--- config.mk ---
export PLATFORM = asap7
export DESIGN_NAME = seg_msg_arbiter
export DESIGN_NICKNAME = d
export VERILOG_FILES = /design/src/rtl/seg_msg_arbiter.sv
export SDC_FILE = /design/constraint.sdc
export NUM_CORES = 1
export LEC_CHECK = 0
export BUFFER_PORTS_ARGS = -buffer_cell BUFx3_ASAP7_75t_R
export CAP_MARGIN = 20
export CORE_UTILIZATION = 26
export CORNER = WC
export CTS_CLUSTER_SIZE = 20
export DETAILED_ROUTE_END_ITERATION = 6
export GPL_ROUTABILITY_DRIVEN = 0
export GPL_TIMING_DRIVEN = 0
export PLACE_DENSITY_LB_ADDON = 0.08
export SYNTH_ARGS = -nofsm -noshare
export SYNTH_HDL_FRONTEND = slang
export SYNTH_SLANG_ARGS = --single-unit
--- constraint.sdc ---
# times in ps, capacitances in fF
create_clock -name clk -period 720 [get_ports clk]
set_clock_uncertainty 10 [all_clocks]
set_input_delay 0 -clock clk [delete_from_list [all_inputs] [get_ports clk]]
set_output_delay 0 -clock clk [all_outputs]
set_load 0.5 [all_outputs]
--- src/rtl/seg_msg_arbiter.sv ---
// Seven-segment message arbiter: shares one 8-digit frame between an alert
// source (0), a notice source (1) and a live background banner (2). Sources
// 0 and 1 post one-shot frames that are latched and held for a fixed time;
// source 0 pre-empts source 1, and the banner shows whenever nothing is held.
module seg_msg_arbiter #(
  parameter int TICK_DIV   = 100000,  // clk cycles per hold tick, >= 2
  parameter int HOLD_TICKS = 1000     // hold length in ticks, >= 1
) (
  input  logic        clk,
  input  logic        rst,
  input  logic [2:0]  req,
  input  logic [63:0] frame0,
  input  logic [63:0] frame1,
  input  logic [63:0] frame2,
  output logic [2:0]  ack,
  output logic [2:0]  done,
  output logic [63:0] frame_out,
  output logic [1:0]  owner,
  output logic        busy
);

  localparam int PSC_W = (TICK_DIV > 1) ? $clog2(TICK_DIV) : 1;
  localparam int HC_W  = $clog2(HOLD_TICKS + 1);

  // Owner encoding doubles as the FSM state: 0/1 are HOLD, 2/3 are IDLE.
  typedef enum logic [1:0] {
    OWN_ALERT  = 2'd0,
    OWN_NOTICE = 2'd1,
    OWN_BANNER = 2'd2,
    OWN_NONE   = 2'd3
  } owner_e;

  owner_e            owner_q;
  logic [1:0]        pend;
  logic [63:0]       buf0;
  logic [63:0]       buf1;
  logic [PSC_W-1:0]  psc;
  logic [HC_W-1:0]   hold_cnt;

  logic              hold_active;
  logic              psc_wrap;
  logic              expire;
  logic              restart;
  logic [1:0]        pend_nx;
  logic [63:0]       buf0_nx;
  logic [63:0]       buf1_nx;
  owner_e            owner_nx;
  logic [63:0]       frame_nx;
  logic [2:0]        done_nx;

  assign owner = owner_q;

  // Next-state selection: latching, expiry, priority and the displayed frame.
  always_comb begin
    // NOTE: every signal assigned here gets a default first so no latch is inferred.
    hold_active = ~owner_q[1];
    psc_wrap    = (psc == PSC_W'(TICK_DIV - 1));
    // A request from the owner in its last cycle refreshes instead of expiring.
    expire      = hold_active && psc_wrap && (hold_cnt == HC_W'(1)) && !req[owner_q[0]];
    done_nx     = 3'b000;
    pend_nx     = pend;
    if (expire) begin
      done_nx[owner_q[0]] = 1'b1;
      pend_nx[owner_q[0]] = 1'b0;
    end
    pend_nx = pend_nx | req[1:0];
    buf0_nx = req[0] ? frame0 : buf0;
    buf1_nx = req[1] ? frame1 : buf1;

    if (pend_nx[0])      owner_nx = OWN_ALERT;
    else if (pend_nx[1]) owner_nx = OWN_NOTICE;
    else if (req[2])     owner_nx = OWN_BANNER;
    else                 owner_nx = OWN_NONE;

    // Fresh hold when a held source takes over, or its owner re-requests.
    restart = !owner_nx[1] && ((owner_nx != owner_q) || req[owner_nx[0]]);

    frame_nx = 64'h0;
    case (owner_nx)
      OWN_ALERT:  frame_nx = buf0_nx;
      OWN_NOTICE: frame_nx = buf1_nx;
      OWN_BANNER: frame_nx = frame2;
      default:    frame_nx = 64'h0;
    endcase
  end

  // Registered outputs, pending flags, frame buffers and hold timers.
  always_ff @(posedge clk) begin
    if (rst) begin
      // NOTE: the frame buffers are plain registers, cheap enough to clear on reset.
      ack       <= 3'b000;
      done      <= 3'b000;
      frame_out <= 64'h0;
      owner_q   <= OWN_NONE;
      busy      <= 1'b0;
      pend      <= 2'b00;
      buf0      <= 64'h0;
      buf1      <= 64'h0;
      psc       <= '0;
      hold_cnt  <= '0;
    end else begin
      // NOTE: non-blocking assignments keep every register sampling pre-edge values.
      ack       <= {1'b0, req[1:0]};
      done      <= done_nx;
      frame_out <= frame_nx;
      owner_q   <= owner_nx;
      busy      <= !owner_nx[1];
      pend      <= pend_nx;
      buf0      <= buf0_nx;
      buf1      <= buf1_nx;
      if (restart) begin
        psc      <= '0;
        hold_cnt <= HC_W'(HOLD_TICKS);
      end else if (!owner_nx[1]) begin
        if (psc_wrap) begin
          psc      <= '0;
          hold_cnt <= hold_cnt - 1'b1;
        end else begin
          psc <= psc + 1'b1;
        end
      end else begin
        psc      <= '0;
        hold_cnt <= '0;
      end
    end
  end

endmodule

==> results of run 1 <==
[timing repair]
action	in CTS	in global routing
endpoints found under the hold margin	203	105
hold buffers	297	292
setup endpoints to repair	0	0
[power breakdown]
group          internal, W  switching [W]  leakage (nW)
logic             0.000112      0.0000620          2250
registers         0.000317     0.00000664           626
clock network     0.000137       0.000108           130
[cell usage in the layout (no fill, tap or decap), types with 4 or more instances in the layout]
| cell type | instances |
|---|---|
| BUFx2 | 660 |
| BUFx3 | 266 |
| DFFHQNx1 | 228 |
| AND2x2 | 140 |
| NOR2x1 | 134 |
| AO21x1 | 129 |
| INVx1 | 79 |
| AND2x4 | 64 |
| AO222x2 | 64 |
| AND3x1 | 20 |
| BUFx16f | 14 |
| AND4x1 | 12 |
| XOR2x2 | 9 |
| BUFx12f | 8 |
| AND5x1 | 7 |
| AOI21x1 | 7 |
| NAND2x1 | 6 |
| OA21x2 | 6 |
| OAI21x1 | 6 |
| BUFx4f | 5 |
| XNOR2x2 | 5 |
| OR3x1 | 4 |
[critical path: stages (launching register included)]
cell      delay [ps]
DFFHQNx1         103
OR4x2             95
NOR2x2            26
AND4x1            59
AO32x2            60
AND3x1            39
BUFx2             58
BUFx2             72
AO222x2           53
BUFx2             27
AND2x2            27
BUFx2             25
[Yosys cell counts (2+ instances only)]
cell type | n | share of area [%]
DFFHQNx1 | 228 | 46
BUFx12f | 8 | 1.5
XNOR2x2 | 5 | 0.56
XOR2x2 | 9 | 1.0
AND2x4 | 64 | 6.5
AND4x1 | 12 | 0.85
NOR2x1 | 134 | 8.1
BUFx2 | 66 | 3.3
OR3x1 | 4 | 0.24
BUFx6f | 3 | 0.30
AND5x1 | 7 | 0.57
AO222x2 | 64 | 7.8
AOI21x1 | 7 | 0.57
AND3x1 | 20 | 1.2
OR4x1 | 3 | 0.21
INVx1 | 79 | 2.4
AND2x2 | 140 | 8.5
OR2x2 | 3 | 0.18
AO21x1 | 129 | 7.8
NAND2x1 | 6 | 0.36
OA21x2 | 6 | 0.42
AO21x2 | 2 | 0.14
OAI21x1 | 6 | 0.49
[logic make-up after synthesis]
| logic type | synth area share (%) |
|---|---|
| and+or+nand+nor | 27.0 |
| xor gates and xnor gates | 1.56 |
| other | 0.0303 |
| buffers and inverters | 7.68 |
| DFF | 46.1 |
| AOI/OAI and AO/OA | 17.6 |
[state kept, by name, summed over array words and instances, names as in the netlist]
| signal | count |
|---|---|
| buf0 | 64 |
| buf1 | 64 |
| owner | 2 |
| pend | 2 |
| busy | 1 |
| psc | 17 |
| hold_cnt | 10 |
| frame_out | 64 |
| ack | 2 |
| done | 2 |
[per-stage QoR]
stage / utilization, % / setup WS, ps
detailed placement: 31.6 / 58.9
global route: 40.6 / 7.73
global placement: 31.6 / 63.7
finish: 40.6 / 37.3
floorplan: - / 160
CTS: 36.7 / 58.5
[metal layers]
layer / part of all wire [%] / vias up / track usage, %
M5: 4.4 / 0 / 2.45
M4: 6.9 / 172 / 2.10
M6: 0 / 0 / 0
M2: 43 / 6596 / 18.4
M7: 0 / - / 0
M3: 46 / 556 / 15.3
M1: - / 5133 / -
[cell type report]
| type | instances | area [um2] |
|---|---|---|
| plain buffers | 78 | 7.46 |
| multi-input cells | 628 | 66.6 |
| tie cells | 2 | 0.0875 |
| well taps | 172 | 5.02 |
| inverters | 80 | 3.60 |
| repair buffers | 855 | 66.2 |
| clock buffers | 28 | 6.25 |
| fillers | 2883 | 324 |
| flip-flops and latches | 228 | 66.5 |
[path summary, 6_finish.rpt]
kind,from,endpoint
hold reg to reg,psc[3],psc[3]
hold / removal,req[0],done[1]
setup reg to reg,psc[0],frame_out[1]
setup / recovery,psc[0],frame_out[1]
==> flow_summary.ini, run 1 <==
[drt]
drt_first_iter_violations = 212
m3_length_um = 2020
via_per_inst = 6.01
num_vias = 12500
wl_m2_um = 1890
route.m4.wl_um = 304
drc = 0
antenna_left = 0
wirelength_um = 4410
drt-pass1-iter-count = 3
routedWlPerCell_um = 2.13

[timing]
finalCritPeriodShare_pct = 94.8
slew_headroom_pct = 48.6
worst_pin_slew_ps = 164
rsz0062_at_grt = no
post-route-min-period_ps = 683
hold_ws_ps = 5.64
tns_ps = 0
setup_viol = 0
final-hold-violation-count = 0
fmax_mhz = 1460
drv_slew = 0

[floorplanning]
io_pins = 270
die_x_um = 25.5
start_util_pct = 26.4
rows = 86
chipHeight_um = 25.5
die_area_um2 = 653
coreArea_um2 = 545

[logic_synthesis]
synth.avg_cell_area_um2 = 0.142
yosysUniqueCellTypes = 33
syn_area_um2 = 144
ys_seq_area_share_pct = 46.1
synthArstFlopShare_pct = 0
synthCells = 1015
synth_flop_cell = DFFHQNx1
yosysWarningCount = 1
ys_ff_latch = 228

[setup_path]
cp.required_ps = 807
r2r_cells = 11
path_class = flop to flop
r2r_setup_slack_ps = 37
endpoint_kind = flop
cp_max_fo = 10
crit_arrival_ps = 770
cp-start-kind = flop

[grt]
grt_max_degree = 20
grt_usage_pct = 7.82
grt_pass1_vias = 10900
grt_first_pass_wirelength_um = 6250
gr-total-overflow = 0

[pwr]
p_total_w = 0.000745
max-vdd-ir-drop_mv = 1.42
p_leak_nw = 3000
power-per-cell-area_nw_per_um2 = 3360

[placed_design]
placed_area_um2 = 172
io_buffers = 266
dp_cells = 1454
dp_hpwl_um = 3060

[cts]
cts_buffers = 16
tritoncts = built
cts_setup_buffers = 0
clk_pin_slew_ps = 22
h-tree-depth = 1
worstSkewPairLatency_ps = 120
clock_path_buffers = 3
numClockSinks = 228
cts_resized = 0
root_buffer = BUFx8

[layout]
fin_nets = 2086
area_growth_pct = 53.8
fin_cells = 2071
fin_area_um2 = 222
diodes = 0
drive_above_1_share_pct = 66.4

[worst_hold_path]
hold_path_class = input pin to flop
whs_path_depth = 5

[job]
max_cap_viol_count = 0

[status]
status = completed
(Power assumes the default switching activity.)
==> inputs of run 2 (changes only) <==
Settings changed: CELL_PAD_IN_SITES_DETAIL_PLACEMENT set to 2, CELL_PAD_IN_SITES_GLOBAL_PLACEMENT set to 2.
==> flow_summary.ini, run 2 (same netlist as run 1, synthesis figures left out) <==
[status]
status = completed

[pwr]
max-vdd-ir-drop_mv = 1.27
power-per-cell-area_nw_per_um2 = 3400
p_total_w = 0.000754
p_leak_nw = 3010

[timing]
drv_slew = 0
post-route-min-period_ps = 686
tns_ps = 0
setup_viol = 0
final-hold-violation-count = 0
rsz0062_at_grt = no
worst_pin_slew_ps = 137
finalCritPeriodShare_pct = 95.3
fmax_mhz = 1460
slew_headroom_pct = 57.1
setup_slack_ps = 34.2

[cts]
numClockSinks = 228
root_buffer = BUFx8
clock_path_buffers = 3
cts_buffers = 16
h-tree-depth = 1
worstSkewPairLatency_ps = 122
clk_pin_slew_ps = 22
cts_setup_buffers = 0
tritoncts = built

[grt]
grt_pass1_vias = 11700
grt_first_pass_wirelength_um = 6580
gr-total-overflow = 0
grt_max_degree = 21
grt_usage_pct = 8.22

[setup_path]
r2r_cells = 11
timing.rr.end = frame_out[49]
cp.required_ps = 812
r2r_start = psc[0]
crit_arrival_ps = 778
path_class = flop to flop
endpoint_kind = flop
r2r_setup_slack_ps = 34
cp_max_fo = 10
cp-start-kind = flop

[layout]
diodes = 0
final_cell_mix = BUFx2 (655), BUFx3 (268), DFFHQNx1 (228)
final_common_cell = BUFx2
fin_area_um2 = 222
area_growth_pct = 54.0
drive_above_1_share_pct = 66.4
fin_nets = 2087
final_util_pct = 40.7
reg.largest.list = buf0 x64, buf1 x64, frame_out x64

[floorplanning]
io_pins = 270
coreArea_um2 = 545
die_x_um = 25.5
rows = 86
chipHeight_um = 25.5
start_util_pct = 26.4
die_area_um2 = 653

[drt]
num_vias = 12600
via_per_inst = 6.09
drt_first_iter_violations = 131
antenna_left = 0
drt-pass1-iter-count = 4
wirelength_um = 4820
routedWlPerCell_um = 2.33
drc = 0

[placed_design]
dp_hpwl_um = 3200
pre_cts_slack_ps = 58.6
placed_area_um2 = 172
io_buffers = 266

[job]
max_cap_viol_count = 0

[worst_hold_path]
whs_path_depth = 5
holdCritStartpoint = req[2]
hold_path_class = input pin to flop
min_to = owner[0]
[run 2: changes by cell type in the layout (fill, tap and decap cells not counted), sizes merged]
cell,change
INV,+4
BUF,-4
[run 2: metrics by stage]
step | cells | hold WS, ps
after floorplan | 1016 | -14.7
after global placement | 1454 | 11.1
after detailed placement | 1454 | 13.7
after CTS | 1778 | -72.1
after global routing | 2071 | 1.95
final | 2071 | 6.14
[run 2: worst max-delay path, cell delays in order (launching register included)]
cell	delay, ps
DFFHQNx1	102
OR4x2	95
NOR2x2	27
AND4x1	62
AO32x2	66
AND3x1	41
BUFx2	67
BUFx3	65
AO222x2	47
BUFx2	27
AND2x4	25
BUFx2	23
[run 2: what timing repair did]
item,in CTS,in global routing
hold endpoints to repair,203,99
gates resized for setup,0,3
hold buffers,297,293
endpoints found under the setup margin,0,2
[run 2: worst max path at each step]
| stage | startpoint | endpoint | slack [ps] | depth (start not counted) |
|---|---|---|---|---|
| after floorplan | psc[0] | frame_out[2] | 160 | 10 |
| after global placement | psc[0] | frame_out[11] | 62 | 9 |
| after detailed placement | psc[0] | frame_out[11] | 59 | 9 |
| after CTS | psc[0] | frame_out[2] | 15 | 11 |
| after global routing | psc[0] | frame_out[2] | 7 | 11 |
| final | psc[0] | frame_out[49] | 34 | 11 |
[run 2: routing by layer]
metal  share of wire (%)  GRT usage [%]  routed length [um]
M2                    41           18.3                1990
M3                    48           16.6                2330
M4                   5.5           2.32                 263
M5                   4.8           2.75                 229
M6                     0              0                   0
M7                 0.021              0                   1
[run 2: cell type report]
type	count	area, um2
Multi-Input combinational cell	628	66.6
Inverter	80	3.60
Tie cell	2	0.0875
Buffer	78	7.49
Timing Repair Buffer	856	66.3
Sequential cell	228	66.5
Tap cell	172	5.02
Clock inverter	4	0.292
Clock buffer	23	6.17
Fill cell	3473	323
[run 2: power breakdown]
part           switching, W  internal (W)  total [W]
combinational     0.0000632      0.000112   0.000177
sequential       0.00000679      0.000317   0.000324
clock              0.000111      0.000142   0.000252
total              0.000181      0.000570   0.000754
==> inputs of run 3 (changes only) <==
Settings changed: CORE_UTILIZATION 26 to 35.
==> flow_summary.ini, run 3 (same netlist as run 1, synthesis figures left out) <==
[grt]
grt_pass1_vias = 12000
grt_first_pass_wirelength_um = 6660
gr-total-overflow = 0
grt_max_degree = 15
grt_usage_pct = 10.6

[placed_design]
placed_area_um2 = 172
io_buffers = 266
dp_hpwl_um = 2940

[status]
failed_checks = negative hold slack
status = finished, violations left

[cts]
h-tree-depth = 1
root_buffer = BUFx4
worstSkewPairLatency_ps = 149
clk_pin_slew_ps = 24
clock_path_buffers = 3
numClockSinks = 228
tritoncts = built
cts_buffers = 30
cts_setup_buffers = 0

[pwr]
seqPwrFrac_pct = 42.7
power_frac_comb_pct = 24.6
max-vdd-ir-drop_mv = 1.52
switchingPower_w = 0.000192
power-per-cell-area_nw_per_um2 = 3370
p_sw_share_pct = 25.2
internal_power_w = 0.000568
p_leak_nw = 3140
p_total_w = 0.000763
clockPowerShare_pct = 32.7

[floorplanning]
io_pins = 270
die_x_um = 22.3
chipHeight_um = 22.3
rows = 74
start_util_pct = 35.6
coreArea_um2 = 405
die_area_um2 = 497

[drt]
via_per_inst = 6.63
antenna_left = 0
drc = 0
drt_first_iter_violations = 196
num_vias = 14100
routedWlPerCell_um = 2.89
drt-pass1-iter-count = 4
wirelength_um = 6170

[timing]
worst_pin_slew_ps = 159
slew_headroom_pct = 50.2
tns_ps = 0
fmax_mhz = 1420
setup_viol = 0
finalCritPeriodShare_pct = 98.0
drv_slew = 0
final-hold-violation-count = 71
post-route-min-period_ps = 706
hold_ws_ps = -91.9

[layout]
nFillCells = 2949
fin_nets = 2166
diodes = 0
fin_area_um2 = 226
final_util_pct = 56.0
final_common_cell = BUFx2
drive_above_1_share_pct = 67.8
final_cell_mix = BUFx2 (730), BUFx3 (266), DFFHQNx1 (228)
area_growth_pct = 57.1
reg.largest.list = buf0 x64, buf1 x64, frame_out x64

[setup_path]
crit_path_frequent_cell = BUFx2
r2r_cells = 11
timing.rr.end = frame_out[25]
r2r_start = psc[0]
cp_slowest_stage_delay_ps = 102
crit_arrival_ps = 823
cp_max_fo = 10
path_class = flop to flop
cp_num_buf_inv = 4
cp-start-kind = flop
path_cells = OR4x2, NOR2x2, AND4x1, BUFx6f, AOI22x1, NOR2x1, BUFx2, AO222x2, BUFx2, AND2x4, BUFx2
r2r_setup_slack_ps = 14
endpoint_kind = flop
crit_family = simple AND/OR/NAND/NOR gates
cp.required_ps = 838
crit_path_top_delay_cell = DFFHQNx1

[worst_hold_path]
whs_path_depth = 3
hold_path_class = input pin to flop
min_to = frame_out[36]
holdCritStartpoint = frame2[36]

[job]
max_cap_viol_count = 0
## run 3: worst register-to-register path, stage by stage, from the launching register on
cell	delay, ps
DFFHQNx1	102
OR4x2	95
NOR2x2	27
AND4x1	55
BUFx6f	36
AOI22x1	43
NOR2x1	92
BUFx2	85
AO222x2	56
BUFx2	30
AND2x4	28
BUFx2	27
## run 3: worst max path at each step
| stage | from | end | cells past startpoint |
|---|---|---|---|
| final | psc[0] | frame_out[25] | 11 |
| after global placement | psc[0] | frame_out[7] | 9 |
| after floorplan | psc[0] | frame_out[2] | 10 |
| after global routing | psc[0] | frame_out[25] | 11 |
| after detailed placement | psc[0] | frame_out[10] | 9 |
| after CTS | psc[0] | frame_out[7] | 9 |
## run 3: area by class of cell
class | count | area (um2) | area share [%]
Buffer | 78 | 7.46 | 3.30
Clock buffer | 47 | 6.85 | 3.03
Clock inverter | 1 | 0.0729 | 0.0322
Inverter | 80 | 3.60 | 1.59
Multi-Input combinational cell | 628 | 66.6 | 29.4
Sequential cell | 228 | 66.5 | 29.4
Tap cell | 148 | 4.32 | 1.91
Tie cell | 2 | 0.0875 | 0.0386
Timing Repair Buffer | 921 | 71.0 | 31.4
## run 3: power by group through the flow
| stage | clock (W) | sequential, W | combinational (W) |
|---|---|---|---|
| floorplan | 0 | 0.000332 | 0.0000813 |
| global placement | 0 | 0.000333 | 0.000124 |
| global route | 0.000260 | 0.000326 | 0.000194 |
| CTS | 0.000246 | 0.000324 | 0.000149 |
| detailed placement | 0 | 0.000333 | 0.000124 |
| finish | 0.000250 | 0.000326 | 0.000188 |
## run 3: layer usage
| layer | GRT usage, % | vias up | wire length [um] |
|---|---|---|---|
| M7 | 0 | - | 4 |
| M6 | 0 | 2 | 0 |
| M5 | 3.04 | 4 | 230 |
| M4 | 3.46 | 208 | 451 |
| M3 | 21.7 | 843 | 3150 |
| M2 | 23.3 | 7791 | 2340 |
| M1 | - | 5299 | - |
## run 3: what timing repair did
item / in CTS / in global routing
hold endpoints to repair: 207 / 205
hold buffers: 299 / 356
gates resized for setup: 0 / 0
## run 3: through the flow
| step | cells | worst slack, ps | hold WS [ps] |
|---|---|---|---|
| 5_1_grt | 2133 | -9.20 | -104 |
| 4_1_cts | 1777 | 63.8 | -106 |
| 3_3_place_gp | 1430 | 68.6 | 11.0 |
| 3_5_place_dp | 1430 | 70.4 | 12.9 |
| 2_1_floorplan | 1016 | 160 | -14.7 |
| 6_report | 2133 | 14.5 | -91.9 |
